## src/rtl/div_pkg.sv

```systemverilog
// Shared types and defaults for the restoring divider: FSM state codes and default width.
package div_pkg;

    localparam int DIV_W_DEFAULT = 8;

    // The state code is exported on `ready`, so the encoding is fixed rather than left to the tool.
    typedef enum logic [2:0] {
        IDLE = 3'b000,
        LOAD = 3'b001,
        CALC = 3'b010,
        DONE = 3'b100
    } div_state_t;

endpackage

```

## src/rtl/divider_fsm_if.sv

```systemverilog
// Request/result bundle for divider_fsm: the requester drives the master side, the divider the slave side.
interface divider_fsm_if
    import div_pkg::*;
#(
    parameter int W = DIV_W_DEFAULT
);
    logic         start;
    logic [W-1:0] dividend;
    logic [W-1:0] divisor;
    logic [2:0]   ready;
    logic [W-1:0] quotient;
    logic [W-1:0] remainder;
    logic         div_zero;

    modport master (
        output start, dividend, divisor,
        input  ready, quotient, remainder, div_zero
    );

    modport slave (
        input  start, dividend, divisor,
        output ready, quotient, remainder, div_zero
    );
endinterface

```

## src/rtl/div_datapath.sv

```systemverilog
// Restoring-division datapath: working remainder/quotient shift registers and the trial subtractor.
// With DIV_SIGNED_EN defined, operands are taken as magnitudes and the result signs are fixed on the way out.
module div_datapath
    import div_pkg::*;
#(
    parameter int W = DIV_W_DEFAULT
) (
    input  logic         clk,
    input  logic         rst,
    input  logic         load,
    input  logic         step,
    input  logic [W-1:0] dividend,
    input  logic [W-1:0] divisor,
    output logic [W-1:0] res_quot,
    output logic [W-1:0] res_rem
);
    logic [W-1:0] q_q, q_d;
    logic [W-1:0] rem_q, rem_d;
    logic [W-1:0] dvs_q, dvs_d;
    logic [W:0]   trial;
    logic [W-1:0] a_mag, b_mag;

`ifdef DIV_SIGNED_EN
    logic neg_a_q, neg_a_d;
    logic neg_b_q, neg_b_d;

    // The most-negative value maps onto itself, which reads correctly as an unsigned magnitude.
    assign a_mag = dividend[W-1] ? -dividend : dividend;
    assign b_mag = divisor[W-1]  ? -divisor  : divisor;
`else
    assign a_mag = dividend;
    assign b_mag = divisor;
`endif

    // NOTE: every variable written here gets a value before any branch, so no latch can be inferred.
    always_comb begin
        q_d   = q_q;
        rem_d = rem_q;
        dvs_d = dvs_q;
        trial = {rem_q, q_q[W-1]} - {1'b0, dvs_q};
`ifdef DIV_SIGNED_EN
        neg_a_d = neg_a_q;
        neg_b_d = neg_b_q;
`endif
        if (load) begin
            q_d   = a_mag;
            rem_d = '0;
            dvs_d = b_mag;
`ifdef DIV_SIGNED_EN
            neg_a_d = dividend[W-1];
            neg_b_d = divisor[W-1];
`endif
        end else if (step) begin
            if (!trial[W]) begin
                rem_d = trial[W-1:0];
                q_d   = {q_q[W-2:0], 1'b1};
            end else begin
                rem_d = {rem_q[W-2:0], q_q[W-1]};
                q_d   = {q_q[W-2:0], 1'b0};
            end
        end
    end

    // Results come from the next-state values so the final step lands in the output registers.
`ifdef DIV_SIGNED_EN
    assign res_quot = (neg_a_q ^ neg_b_q) ? -q_d : q_d;
    assign res_rem  = neg_a_q ? -rem_d : rem_d;
`else
    assign res_quot = q_d;
    assign res_rem  = rem_d;
`endif

    // NOTE: state registers use non-blocking assignments so every flop samples pre-edge values.
    always_ff @(posedge clk) begin
        if (rst) begin
            q_q   <= '0;
            rem_q <= '0;
            dvs_q <= '0;
`ifdef DIV_SIGNED_EN
            neg_a_q <= 1'b0;
            neg_b_q <= 1'b0;
`endif
        end else begin
            q_q   <= q_d;
            rem_q <= rem_d;
            dvs_q <= dvs_d;
`ifdef DIV_SIGNED_EN
            neg_a_q <= neg_a_d;
            neg_b_q <= neg_b_d;
`endif
        end
    end

endmodule

```

## src/rtl/divider_fsm.sv

```systemverilog
// Sequential restoring divider, one quotient bit per clock; exposes its state code on `ready`.
// Optional two's-complement mode via DIV_SIGNED_EN (implemented inside div_datapath).
module divider_fsm
    import div_pkg::*;
#(
    parameter int W = DIV_W_DEFAULT
) (
    input  logic           clk,
    input  logic           rst,
    divider_fsm_if.slave   bus
);
    localparam int CW = (W > 1) ? $clog2(W) : 1;

    div_state_t   state_q, state_d;
    logic [CW-1:0] cnt_q, cnt_d;
    logic [W-1:0] quot_q, quot_d;
    logic [W-1:0] rem_q, rem_d;
    logic         dz_q, dz_d;
    logic         load, step;
    logic [W-1:0] res_quot, res_rem;

    div_datapath #(.W(W)) u_datapath (
        .clk      (clk),
        .rst      (rst),
        .load     (load),
        .step     (step),
        .dividend (bus.dividend),
        .divisor  (bus.divisor),
        .res_quot (res_quot),
        .res_rem  (res_rem)
    );

    always_comb begin
        state_d = state_q;
        cnt_d   = cnt_q;
        quot_d  = quot_q;
        rem_d   = rem_q;
        dz_d    = dz_q;
        load    = 1'b0;
        step    = 1'b0;
        case (state_q)
            IDLE: if (bus.start) state_d = LOAD;
            LOAD: begin
                load  = 1'b1;
                cnt_d = CW'(W - 1);
                if (bus.divisor == '0) begin
                    quot_d  = '1;
                    rem_d   = bus.dividend;
                    dz_d    = 1'b1;
                    state_d = DONE;
                end else begin
                    dz_d    = 1'b0;
                    state_d = CALC;
                end
            end
            CALC: begin
                step = 1'b1;
                if (cnt_q == '0) begin
                    quot_d  = res_quot;
                    rem_d   = res_rem;
                    state_d = DONE;
                end else begin
                    cnt_d = cnt_q - CW'(1);
                end
            end
            DONE:    state_d = IDLE;
            default: state_d = IDLE;
        endcase
    end

    always_ff @(posedge clk) begin
        if (rst) begin
            state_q <= IDLE;
            cnt_q   <= '0;
            quot_q  <= '0;
            rem_q   <= '0;
            dz_q    <= 1'b0;
        end else begin
            state_q <= state_d;
            cnt_q   <= cnt_d;
            quot_q  <= quot_d;
            rem_q   <= rem_d;
            dz_q    <= dz_d;
        end
    end

    assign bus.ready     = state_q;
    assign bus.quotient  = quot_q;
    assign bus.remainder = rem_q;
    assign bus.div_zero  = dz_q;

endmodule

```

## src/flat_wrapper.sv

```systemverilog
// flat-port wrapper written by rule: the top's interface ports become plain ports
module divider_fsm_flat import div_pkg::*;
#(
    parameter int W = DIV_W_DEFAULT
)
  (clk, rst, bus_start, bus_dividend, bus_divisor, bus_ready, bus_quotient, bus_remainder, bus_div_zero);
  divider_fsm_if #(.W(W)) bus_i ();
  input  logic clk;
  input  logic rst;
  input wire logic [$bits(bus_i.start)-1:0] bus_start;
  input wire logic [$bits(bus_i.dividend)-1:0] bus_dividend;
  input wire logic [$bits(bus_i.divisor)-1:0] bus_divisor;
  output wire logic [$bits(bus_i.ready)-1:0] bus_ready;
  output wire logic [$bits(bus_i.quotient)-1:0] bus_quotient;
  output wire logic [$bits(bus_i.remainder)-1:0] bus_remainder;
  output wire logic [$bits(bus_i.div_zero)-1:0] bus_div_zero;
  assign bus_i.start = bus_start;
  assign bus_i.dividend = bus_dividend;
  assign bus_i.divisor = bus_divisor;
  assign bus_ready = bus_i.ready;
  assign bus_quotient = bus_i.quotient;
  assign bus_remainder = bus_i.remainder;
  assign bus_div_zero = bus_i.div_zero;
  divider_fsm #(.W(W)) u_core (.clk(clk), .rst(rst), .bus(bus_i));
endmodule
```

## config.mk

```make
export PLATFORM = ihp-sg13g2
export DESIGN_NAME = divider_fsm_flat
export DESIGN_NICKNAME = d
export VERILOG_FILES = /design/src/rtl/div_pkg.sv /design/src/rtl/divider_fsm_if.sv /design/src/rtl/div_datapath.sv /design/src/rtl/divider_fsm.sv /design/src/flat_wrapper.sv
export SDC_FILE = /design/constraint.sdc
export NUM_CORES = 1
export LEC_CHECK = 0
export ABC_CLOCK_PERIOD_IN_PS = 1610
export BUFFER_PORTS_ARGS = -buffer_cell sg13g2_buf_2
export CAP_MARGIN = 25
export CORE_MARGIN = 20
export CORE_UTILIZATION = 45
export DETAILED_ROUTE_END_ITERATION = 16
export PLACE_DENSITY_LB_ADDON = 0.08
export SLEW_MARGIN = 20
export SYNTH_ARGS = -nofsm -noshare
export SYNTH_HDL_FRONTEND = slang
export SYNTH_SLANG_ARGS = --single-unit
```

## constraint.sdc

```tcl
create_clock -name clk -period 1.61 [get_ports clk]
set_input_delay 0 -clock clk [delete_from_list [all_inputs] [get_ports clk]]
set_output_delay 0 -clock clk [all_outputs]
set_load 0.01 [all_outputs]
```

# Yosys cells after proc, flatten, opt, wreduce, memory -nomap -nowiden
# Index checks and enable logic that the tools add are counted.
# totals
ff_bits,47
latch_bits,0
ramBits,0
romBits,0
input_bits,19
out_inout_bits,20
elab_cells,44
mem_count,0
# classes
n_addsub,2
mul,0
n_div,0
order_cmp,0
eq_ne,6
shift,0
mux,21
bitwise,0
reduce_logical,7
# op_table
cell,n
two-way mux 8 bit,9
case mux 8 bit (2 select lines),2
two-way mux 3 bit,4
case mux 3 bit (3 select lines),1
subtractor 9 x 8 -> 9 bit,1
zero test 8 bit,1
zero test 3 bit,2
case mux 3 bit (2 select lines),1
two-way mux 1 bit,4
"inequality test 2 x 1 -> 1 bit, second input constant",2
"inequality test 2 bit, second input constant",2
AND reduction 2 bit,2
"== test 3 x 1 -> 1 bit, second input constant",1
"== test 3 x 2 -> 1 bit, second input constant",1
AND reduction 3 bit,1
"subtractor 3 x 1 -> 3 bit, second input constant",1
nonzero test 2 bit,1

# Logic depth before layout (Yosys ltp)
# Gate-level depths: netlist of the first run.
# depth
ltp_word,6
depth_mapped,10
ltp_nobuf,7

# Cells and area by module
# Synthesis of the first run repeated with hierarchy kept, for this count alone.
# unflattened
hier_cells,360
hier_area_um2,5482.9
# by_module_without_submodules
module,instances,cells_each,area_per_inst_um2,seq_area_each_um2
div_datapath,1,240,3392.7,1175.7
divider_fsm,1,120,2090.2,1126.7

# Least setup slack after synthesis of the first run
# OpenSTA, ideal clock, no wires.
# synth_timing
path_type,register to register
start,register u_core.u_datapath.dvs_q[4]
end,"register u_core.rem_q[2], in the netlist u_core.bus.remainder[2]"
setup_ns,0.127
arrival_time_ns,1.293
required_time_ns,1.483
slack_ns,0.190
path_stages_with_launch,9
path_buffers,1
period_less_slack_ns,1.420
cell_sequence,dfrbpq_1 > nor2b_2 > nor3_1 > a221oi_1 > buf_4 > mux2_2 > nor3_1 > mux2_1 > o21ai_1
# synth_between
elab_chain_len,6
# synth_rtl
item,line,text
"start, declared",div_datapath.sv:19,"logic [W-1:0] dvs_q, dvs_d;"
"start signal, assigned",div_datapath.sv:86,dvs_q <= dvs_d;
subtractor 9 x 8 -> 9 bit,div_datapath.sv:40,"trial = {rem_q, q_q[W-1]} - {1'b0, dvs_q};"
two-way mux 8 bit,div_datapath.sv:54,if (!trial[W]) begin
two-way mux 8 bit,div_datapath.sv:53,end else if (step) begin
two-way mux 8 bit,div_datapath.sv:45,if (load) begin
two-way mux 8 bit,divider_fsm.sv:58,if (cnt_q == '0) begin
case mux 8 bit (2 select lines),divider_fsm.sv:41,case (state_q)
"end signal, assigned",divider_fsm.sv:82,rem_q <= rem_d;
"end, declared",divider_fsm.sv:17,"logic [W-1:0] rem_q, rem_d;"
# Every way passes these cells. The select of a mux whose other input is x is not followed.
# A chain may end at the register's enable or synchronous reset.

# Final worst setup path of the first run
# layout_timing
start,register u_core.u_datapath.dvs_q[0]
end,register u_core.u_datapath.rem_q[1]
# layout_between
elab_chain_len,4
# layout_rtl
item,line,text
subtractor 9 x 8 -> 9 bit,div_datapath.sv:40,
two-way mux 8 bit,div_datapath.sv:54,
two-way mux 8 bit,div_datapath.sv:53,
two-way mux 8 bit,div_datapath.sv:45,
"end signal, assigned",div_datapath.sv:85,rem_q <= rem_d;
"end, declared",div_datapath.sv:18,"logic [W-1:0] rem_q, rem_d;"
# Every way passes these cells.

==> results of run 1 <==
## layer usage
metal	GRT usage (%)	share of wire, %	routed length, um
Metal5	0	0	0
Metal4	0	2.5	288
Metal3	11.54	44	5146
Metal2	18.85	53	6196
## path summary, 6_finish.rpt
check / start / to / slack [ns]
worst min register to register: u_core.bus.quotient[2] / u_core.bus.quotient[2] / 0.29
worst min-delay path: bus_dividend[4] / u_core.u_datapath.q_q[4] / 0.008
worst max register to register: u_core.u_datapath.dvs_q[0] / u_core.u_datapath.rem_q[1] / 0.1
worst max-delay path: u_core.u_datapath.dvs_q[0] / u_core.u_datapath.rem_q[1] / 0.1
## critical path: cells and delay by family, from the launching register on
| family | cells | cell delay, ns |
|---|---|---|
| buffers and inverters | 2 | 0.26 |
| AO/OA/AOI/OAI | 4 | 0.43 |
| flip-flops | 1 | 0.21 |
| AND/OR/NAND/NOR | 3 | 0.46 |
## placed cells by master (no fill, tap or decap), drive strengths merged, types with 4 or more instances in the layout
master,instances
a21oi,41
and3,4
nand2b,11
nand3,13
dfrbpq,47
nor3,10
o21ai,27
inv,22
buf,94
xnor2,7
xor2,4
tiehi,47
or2,4
mux2,6
dlygate4sd3,13
or3,5
a221oi,11
nor2b,12
a22oi,9
nand2,51
a21o,5
nor2,23
and2,5
and4,4
nor4,10
## sequential cells by signal (all words and copies together) (netlist names)
register / cells
u_core.bus.quotient: 8
u_core.bus.remainder: 8
u_core.u_datapath.dvs_q: 8
u_core.u_datapath.q_q: 8
u_core.u_datapath.rem_q: 8
u_core.bus.ready: 3
u_core.cnt_q: 3
u_core.bus.div_zero: 1
## report_power, final
part           internal [mW]  switching [mW]  total (mW)
clock network          0.208           0.263       0.471
registers               1.65          0.0322        1.68
logic                  0.172           0.231       0.403
total                   2.03           0.526        2.55
## layout make-up
class	count	area (um^2)	area share [%]
flip-flops and latches	47	2304	35.35
inverters	21	114.3	1.753
clock buffers	9	130.6	2.004
multi-input cells	270	2707	41.53
repair buffers	98	916.3	14.06
tie cells	47	341.1	5.232
clock inverters	1	5.443	0.08350
## what timing repair did
action,4_1_cts,5_1_grt
hold buffers,13,0
endpoints found under the setup margin,0,8
gates resized for setup,0,7
hold endpoints to repair,14,0
setup buffers,0,8
## cells by family after synthesis
| group | after synthesis | share of synthesized area, % |
|---|---|---|
| compound gates | 93 | 17.71 |
| xor+xnor | 11 | 2.980 |
| buf+inv | 44 | 7.010 |
| flops | 47 | 42.98 |
| mux | 6 | 2.134 |
| other cells | 1 | 0.1355 |
| simple gates | 160 | 27.06 |
==> results.py, run 1 <==
metrics = {
    "synth": {
        "yosysWarningCount": 1,
        "yosys-top-cells-count": "nand2_1 (50), dfrbpq_1 (47), a21oi_1 (39), o21ai_1 (27), nor2_1 (23)",
        "yosys_register_bits": 47,
        "ys.flop_type": "dfrbpq_1",
        "netlist_area_um2": 5358,
        "netlist.top_cell.by_area": "dfrbpq_1",
        "syn_area_per_cell_um2": 14.80,
        "syn_inst": 362,
        "ys_types": 35,
        "ys_seq_area_share_pct": 42.98,
        "yosys-top-cells-area": "dfrbpq_1 (43%), nand2_1 (6.8%), a21oi_1 (6.6%)",
        "yosysMostFrequentCell": "nand2_1",
        "yosys.area.top_type_share_pct": 42.98,
    },
    "sta": {
        "rsz0062_at_grt": "false",
        "hold_violations": 0,
        "setup_viol_count_final": 0,
        "worstMarginPinSlew_ns": 0.3271,
        "fin_skew_ns": 0.006824,
        "setup_ws_ns": 0.09584,
        "fin_crit_ns": 1.514,
        "slew_viol_final": 0,
        "slew_headroom_pct": 86.95,
        "tns_ns": 0,
        "drv_fanout": 0,
        "max_freq_mhz": 660.4,
        "min_period_over_period_pct": 94.05,
        "fin_hold_ws_ns": 0.007880,
    },
    "critical_path": {
        "cpPeakStageDelay_ns": 0.21,
        "critPathKind": "flip-flop to flip-flop",
        "endpoint_kind": "flip-flop",
        "cp-start-kind": "flip-flop",
        "cp.required_ns": 1.70,
        "cpMaxStageDelayCell": "dfrbpq_1",
        "rr_worst_depth": 9,
        "cp_common_cell": "buf_2",
        "cp_max_fo": 7,
        "crit_arrival_ns": 1.60,
        "crit_path_cell_trace": "nor2b_2 -> a21oi_2 -> a221oi_1 -> buf_2 -> buf_2 -> o21ai_1 -> or4_1 -> and4_1 -> a21oi_1",
    },
    "clock_tree": {
        "path_clk_slew_ns": 0.05,
        "tritoncts": "done",
        "htreeDepth": 3,
        "cts_sinks": 47,
        "clk_latency_ns": 0.23,
        "cts_buffer_depth": 2,
        "cts_inserted_buffers": 9,
        "root_buffer": "buf_4",
    },
    "flow_run": {
        "cap_violations": 0,
    },
    "worst_hold_path": {
        "hold-path-cell-count": 3,
        "hold_path.class": "input pin to flip-flop",
    },
    "pwr": {
        "p_leak_nw": 333.5,
        "peakVddDrop_mv": 3.965,
        "powerDensity_nw_per_um2": 391.8,
        "power.total_mw": 2.554,
    },
    "route": {
        "drt_iter0_drc": 114,
        "wl_um": 11630,
        "drc_errors": 0,
        "wire_per_inst_um": 23.59,
        "antenna_left": 0,
        "firstDrtPassIters": 4,
        "vias": 2906,
        "vias_per_cell": 5.895,
    },
    "die": {
        "die_h_um": 149.1,
        "row_count": 28,
        "tap_cells": 0,
        "io_pins": 39,
        "die_area_um2": 22240,
        "core_area_um2": 11480,
        "start_util_pct": 46.67,
        "die_w_um": 149.1,
    },
    "grt": {
        "grt_start_max_net_pins": 9,
        "antenna_found_initial": 0,
        "grt_pass1_wl_um": 18500,
        "gr-usage-all-layers_pct": 7.376,
        "grt_pass1_vias": 2904,
        "grt_overflow_total": 0,
    },
    "layout": {
        "drive_above_1_share_pct": 14.40,
        "fin_util_pct": 56.78,
        "instances_no_fill": 493,
        "diodes": 0,
        "n_fill_cell": 655,
        "syn_to_final_growth_pct": 21.67,
        "fin_nets": 513,
        "design_area_um2": 6519,
    },
    "place": {
        "port-buffer-count": 38,
        "dp_hpwl_um": 9079,
        "dpl-instance-area_um2": 6066,
        "place_congestion": 0.5137,
        "dp_slack_ns": 0.06936,
        "dp.cells": 462,
    },
    "run_status": {
        "status": "complete, no violations",
    },
}
No activity file was read; power rests on OpenSTA's default activity.
==> run 2: changes to the inputs <==
--- a/config.mk
+++ b/config.mk
@@ -8,7 +8,6 @@
 export ABC_CLOCK_PERIOD_IN_PS = 1610
 export BUFFER_PORTS_ARGS = -buffer_cell sg13g2_buf_2
 export CAP_MARGIN = 25
-export CORE_MARGIN = 20
 export CORE_UTILIZATION = 45
 export DETAILED_ROUTE_END_ITERATION = 16
 export PLACE_DENSITY_LB_ADDON = 0.08
==> results.py, run 2 (synthesis results as in run 1) <==
metrics = {
    "layout": {
        "design_area_um2": 6543,
        "final_common_cell": "nand2_1",
        "fin_nets": 518,
        "diodes": 0,
        "syn_to_final_growth_pct": 22.11,
        "drive_above_1_share_pct": 13.65,
        "multi_input_comb_area_um2": 2696,
        "n_fill_cell": 654,
        "seqCellArea_um2": 2304,
        "final_cell_mix": "nand2_1 (50), buf_1 (48), tiehi (47)",
    },
    "grt": {
        "antenna_found_initial": 0,
        "grt_overflow_total": 0,
        "grt_pass1_vias": 2908,
        "grt_start_max_net_pins": 9,
        "grt_pass1_wl_um": 18520,
        "gr-usage-all-layers_pct": 7.774,
    },
    "place": {
        "place_congestion": 0.4934,
        "dp_hpwl_um": 8982,
        "dp_slack_ns": 0.02696,
        "dpl-instance-area_um2": 6075,
        "port-buffer-count": 38,
    },
    "clock_tree": {
        "root_buffer": "buf_4",
        "cts_buffer_depth": 2,
        "htreeDepth": 3,
        "path_clk_slew_ns": 0.06,
        "cts_sinks": 47,
        "clk_latency_ns": 0.24,
        "cts_inserted_buffers": 9,
        "tritoncts": "done",
    },
    "critical_path": {
        "crit_arrival_ns": 1.66,
        "cp.required_ns": 1.71,
        "endpoint_kind": "flip-flop",
        "critPathKind": "flip-flop to flip-flop",
        "cp_max_fo": 3,
        "cp-start-kind": "flip-flop",
    },
    "worst_hold_path": {
        "hold_path.class": "input pin to flip-flop",
    },
    "sta": {
        "max_freq_mhz": 640.0,
        "fin_crit_ns": 1.562,
        "hold_violations": 0,
        "min_period_over_period_pct": 97.05,
        "setup_ws_ns": 0.04755,
        "slew_viol_final": 0,
        "tns_ns": 0,
        "worstMarginPinSlew_ns": 0.4431,
        "fin_hold_ws_ns": 0.01785,
        "drv_fanout": 0,
        "setup_viol_count_final": 0,
        "fin_skew_ns": 0.01207,
        "slew_headroom_pct": 82.33,
    },
    "die": {
        "core_area_um2": 11480,
        "die_h_um": 144.1,
        "io_pins": 39,
        "die_area_um2": 20770,
        "tap_cells": 0,
        "row_count": 28,
        "die_w_um": 144.1,
        "start_util_pct": 46.67,
    },
    "route": {
        "vias_per_cell": 5.761,
        "vias": 2869,
        "wl_um": 11650,
        "drt_iter0_drc": 201,
        "drc_errors": 0,
        "antenna_left": 0,
        "wire_per_inst_um": 23.40,
        "firstDrtPassIters": 4,
    },
    "flow_run": {
        "cap_violations": 0,
    },
    "pwr": {
        "powerDensity_nw_per_um2": 391.3,
        "p_leak_nw": 335.8,
        "peakVddDrop_mv": 4.011,
    },
    "run_status": {
        "status": "complete, no violations",
    },
}
## run 2: stage by stage
stage	instances	power, mW	utilization (%)
floorplan	408	1.946	-
global placement	464	2.058	52.91
detailed placement	464	2.061	52.91
CTS	488	2.556	56.15
global route	498	2.667	56.98
finish	498	2.560	56.98
## run 2: path summary, 6_finish.rpt
| check | depth (start not counted) | startpoint | slack, ns | endpoint |
|---|---|---|---|---|
| worst max-delay path | 8 | u_core.u_datapath.dvs_q[0] | 0.05 | u_core.u_datapath.rem_q[4] |
| worst min-delay path | 3 | bus_dividend[7] | 0.02 | u_core.u_datapath.q_q[7] |
| worst max register to register | 8 | u_core.u_datapath.dvs_q[0] | 0.05 | u_core.u_datapath.rem_q[4] |
| worst min register to register | 2 | u_core.bus.quotient[5] | 0.29 | u_core.bus.quotient[5] |
## run 2: per-layer routing
layer / vias up / wire (um) / GRT usage [%]
Metal1: 1529 / - / -
Metal2: 1272 / 5947 / 19.61
Metal3: 68 / 5222 / 12.35
Metal4: 0 / 484 / 0
Metal5: - / 0 / 0
## run 2: timing repair
item | CTS | global route
setup buffers | 0 | 10
hold buffers | 14 | 0
pin swaps | 0 | 2
endpoints found under the setup margin | 1 | 12
gates cloned | 0 | 0
endpoints found under the hold margin | 18 | 0
gates resized for setup | 1 | 7
## run 2: worst max-delay path, cell delays in order, from the launching register on
cell and delay (ns):
dfrbpq_1 0.21, nor2b_2 0.14, buf_1 0.09, a21o_1 0.14
a221oi_1 0.10, nor4_1 0.41, nor3_1 0.14, xnor2_1 0.12
o21ai_1 0.08
## run 2: area by class of cell
class                           count  share of cell area (%)
Inverter                           21                   1.775
Sequential cell                    47                   35.22
Tie cell                           47                   5.214
Clock inverter                      1                 0.08319
Multi-Input combinational cell    270                   41.21
Clock buffer                        9                   1.997
Timing Repair Buffer              103                   14.50
## run 2: where the power goes
part | switching, mW | total, mW | internal, mW
combinational | 0.232 | 0.408 | 0.176
sequential | 0.0299 | 1.68 | 1.65
clock | 0.266 | 0.474 | 0.208
total | 0.528 | 2.56 | 2.03
==> run 3: changes to the inputs <==
--- a/config.mk
+++ b/config.mk
@@ -14,4 +14,5 @@
 export SLEW_MARGIN = 20
 export SYNTH_ARGS = -nofsm -noshare
 export SYNTH_HDL_FRONTEND = slang
+export SYNTH_HIERARCHICAL = 1
 export SYNTH_SLANG_ARGS = --single-unit
==> results.py, run 3 <==
metrics = {
    "pwr": {
        "power_frac_seq_pct": 61.4,
        "power.total_mw": 2.726,
        "internal-power_mw": 2.174,
        "swShare_pct": 20.23,
        "p_switching_mw": 0.5513,
        "powerDensity_nw_per_um2": 385.3,
        "clkPwrFrac_pct": 19.1,
        "combPwrFrac_pct": 19.4,
        "peakVddDrop_mv": 4.689,
        "p_leak_nw": 313.6,
    },
    "critical_path": {
        "critPathKind": "flip-flop to flip-flop",
        "cp.required_ns": 1.70,
        "cp_common_cell": "buf_1",
        "reg2reg_from": "u_core/u_datapath/rem_q[4]",
        "r2r_end": "u_core/bus.remainder[2]",
        "cpPeakStageDelay_ns": 0.19,
        "crit_arrival_ns": 1.93,
        "cp-start-kind": "flip-flop",
        "rr_worst_depth": 14,
        "endpoint_kind": "flip-flop",
        "crit_path_cell_trace": "nor2b_2 -> buf_1 -> nor4_2 -> a22oi_1 -> and3_2 -> a21o_2 -> xnor2_1 -> buf_2 -> buf_1 -> nand4_1 -> nand3_1 -> nand3b_1 -> o21ai_1 -> a221oi_1",
        "r2r_setup_slack_ns": -0.23,
        "cp_max_fo": 6,
        "cpMaxStageDelayCell": "dfrbpq_2",
    },
    "sta": {
        "slew_viol_final": 0,
        "fin_crit_ns": 1.844,
        "setup_ws_ns": -0.2337,
        "fin_hold_ws_ns": 0.03529,
        "drv_fanout": 0,
        "fin_skew_ns": 0.005276,
        "tns_ns": -1.805,
        "setup_viol_count_final": 13,
        "worstMarginPinSlew_ns": 0.3003,
        "max_freq_mhz": 542.4,
        "rsz0062_at_grt": "true",
        "hold_violations": 0,
        "min_period_over_period_pct": 114.5,
        "slew_headroom_pct": 88.02,
    },
    "clock_tree": {
        "path_clk_slew_ns": 0.05,
        "tritoncts": "done",
        "clk_latency_ns": 0.23,
        "htreeDepth": 3,
        "root_buffer": "buf_4",
        "cts_buffer_depth": 2,
        "cts_sinks": 47,
        "cts_inserted_buffers": 9,
    },
    "route": {
        "wl_metal2_um": 6197,
        "firstDrtPassIters": 4,
        "antenna_left": 0,
        "wire_per_inst_um": 21.67,
        "drc_errors": 0,
        "vias": 2983,
        "wl_metal3_um": 5128,
        "wl_um": 11590,
        "drt_iter0_drc": 191,
        "metal4_length_um": 267,
        "vias_per_cell": 5.576,
    },
    "die": {
        "die_area_um2": 21140,
        "die_h_um": 145.4,
        "io_pins": 39,
        "start_util_pct": 47.13,
        "core_area_um2": 11630,
        "row_count": 28,
        "die_w_um": 145.4,
        "tap_cells": 0,
    },
    "layout": {
        "n_fill_cell": 656,
        "fin_util_pct": 60.81,
        "design_area_um2": 7074,
        "drive_above_1_share_pct": 18.32,
        "syn_to_final_growth_pct": 29.02,
        "final_common_cell": "buf_1",
        "final_cell_mix": "buf_1 (76), buf_2 (50), tiehi (47)",
        "diodes": 0,
        "fin_nets": 549,
    },
    "grt": {
        "gr-usage-all-layers_pct": 7.687,
        "antenna_found_initial": 0,
        "grt_start_max_net_pins": 9,
        "grt_pass1_vias": 3145,
        "grt_pass1_wl_um": 18890,
        "grt_overflow_total": 0,
    },
    "synth": {
        "yosys.area_share.simple_pct": 26.21,
        "syn_area_per_cell_um2": 15.23,
        "ys_seq_area_share_pct": 41.99,
        "yosys_register_bits": 47,
        "ys.flop_type": "dfrbpq_1",
        "yosys-top-cells-count": "dfrbpq_1 (47), nand2_1 (36), inv_1 (29), nor2_1 (27), o21ai_1 (22)",
        "yosys-top-cells-area": "dfrbpq_1 (42%), a221oi_1 (5.6%), mux2_1 (5.3%)",
        "synthMuxAreaShare_pct": 7.115,
        "yosys.area.top_type_share_pct": 41.99,
        "synth_comb_area_leader": "simple AND/OR/NAND/NOR gates",
        "synth_compound_area_share_pct": 15.32,
        "netlist.top_cell.by_area": "dfrbpq_1",
        "ys_types": 36,
        "synth_xor_xnor_area_share_pct": 2.118,
        "netlist_area_um2": 5483,
        "yosysMostFrequentCell": "dfrbpq_1",
        "yosysWarningCount": 5,
        "syn_inst": 360,
    },
    "place": {
        "dp_hpwl_um": 8948,
        "dpl-instance-area_um2": 6505,
        "port-buffer-count": 38,
        "place_congestion": 0.5175,
    },
    "worst_hold_path": {
        "hold-path-cell-count": 3,
        "hold_path.class": "input pin to flip-flop",
        "hp-start": "bus_dividend[7]",
        "hold_end": "u_core/bus.remainder[7]",
    },
    "flow_run": {
        "cap_violations": 0,
    },
    "run_status": {
        "status": "finished, violations left",
        "violations": "setup timing",
    },
}
## run 3: cell types whose count changed after synthesis, sizes merged, moves of 7 or more
cell	previous run	this run
a21oi	41	22
a221oi	11	21
inv	21	30
mux2	6	21
nand2	51	36
nand3b	2	15
nor2	23	30
nor2b	12	19
## run 3: critical path: cells and delay by family (launching register included)
family,cells,cell delay (ns)
simple gates,6,0.60
compound gates,4,0.44
buf+inv,3,0.32
flops,1,0.19
xor+xnor,1,0.15
## run 3: logic make-up after synthesis
logic type      count (synthesis)
simple gates                  156
flops                          47
buf+inv                        50
xor+xnor                        8
mux                            21
other cells                     2
compound gates                 76
## run 3: layout make-up
class | count | area, um^2 | share of cell area [%]
multi-input cells | 261 | 2861 | 40.45
flip-flops and latches | 47 | 2308 | 32.62
repair buffers | 134 | 1219 | 17.24
tie cells | 47 | 341.1 | 4.822
clock buffers | 15 | 174.2 | 2.462
inverters | 30 | 165.1 | 2.334
clock inverters | 1 | 5.443 | 0.07694
## run 3: worst max-delay path by stage
stage	start	end	slack, ns	depth (start not counted)
2_1_floorplan	u_core/u_datapath/rem_q[3]	u_core/bus.remainder[0]	-0.21	13
3_3_place_gp	u_core/u_datapath/rem_q[1]	u_core/bus.remainder[5]	-0.23	14
3_5_place_dp	u_core/u_datapath/rem_q[1]	u_core/bus.remainder[5]	-0.22	14
4_1_cts	u_core/u_datapath/rem_q[4]	u_core/bus.remainder[5]	-0.17	13
5_1_grt	u_core/u_datapath/rem_q[3]	u_core/bus.remainder[4]	-0.39	12
6_report	u_core/u_datapath/rem_q[4]	u_core/bus.remainder[2]	-0.23	14
## run 3: what timing repair did
action,4_1_cts,5_1_grt
endpoints found under the setup margin,11,18
setup buffers,14,6
resized for setup,10,9
hold buffers,10,0
endpoints found under the hold margin,12,0
pin swaps,21,15
## run 3: power groups by stage
stage | Sequential [mW] | Combinational [mW] | Clock, mW
after global routing | 1.68 | 0.581 | 0.605
after CTS | 1.67 | 0.503 | 0.551
after global placement | 1.70 | 0.431 | 0
final | 1.67 | 0.530 | 0.522
after detailed placement | 1.70 | 0.437 | 0
after floorplan | 1.70 | 0.296 | 0
## run 3: metal layers
layer   share of wire, %  GRT usage [%]  up-vias
Metal5                 0              0        -
Metal1                 -              -     1595
Metal3                44          12.47       61
Metal4               2.3        0.04360        0
Metal2                53          19.03     1327
## run 3: stage by stage
stage,setup WS (ns),std cells
floorplan,-0.2064,405
global placement,-0.2294,495
detailed placement,-0.2183,495
CTS,-0.1668,533
global route,-0.3892,535
finish,-0.2337,535
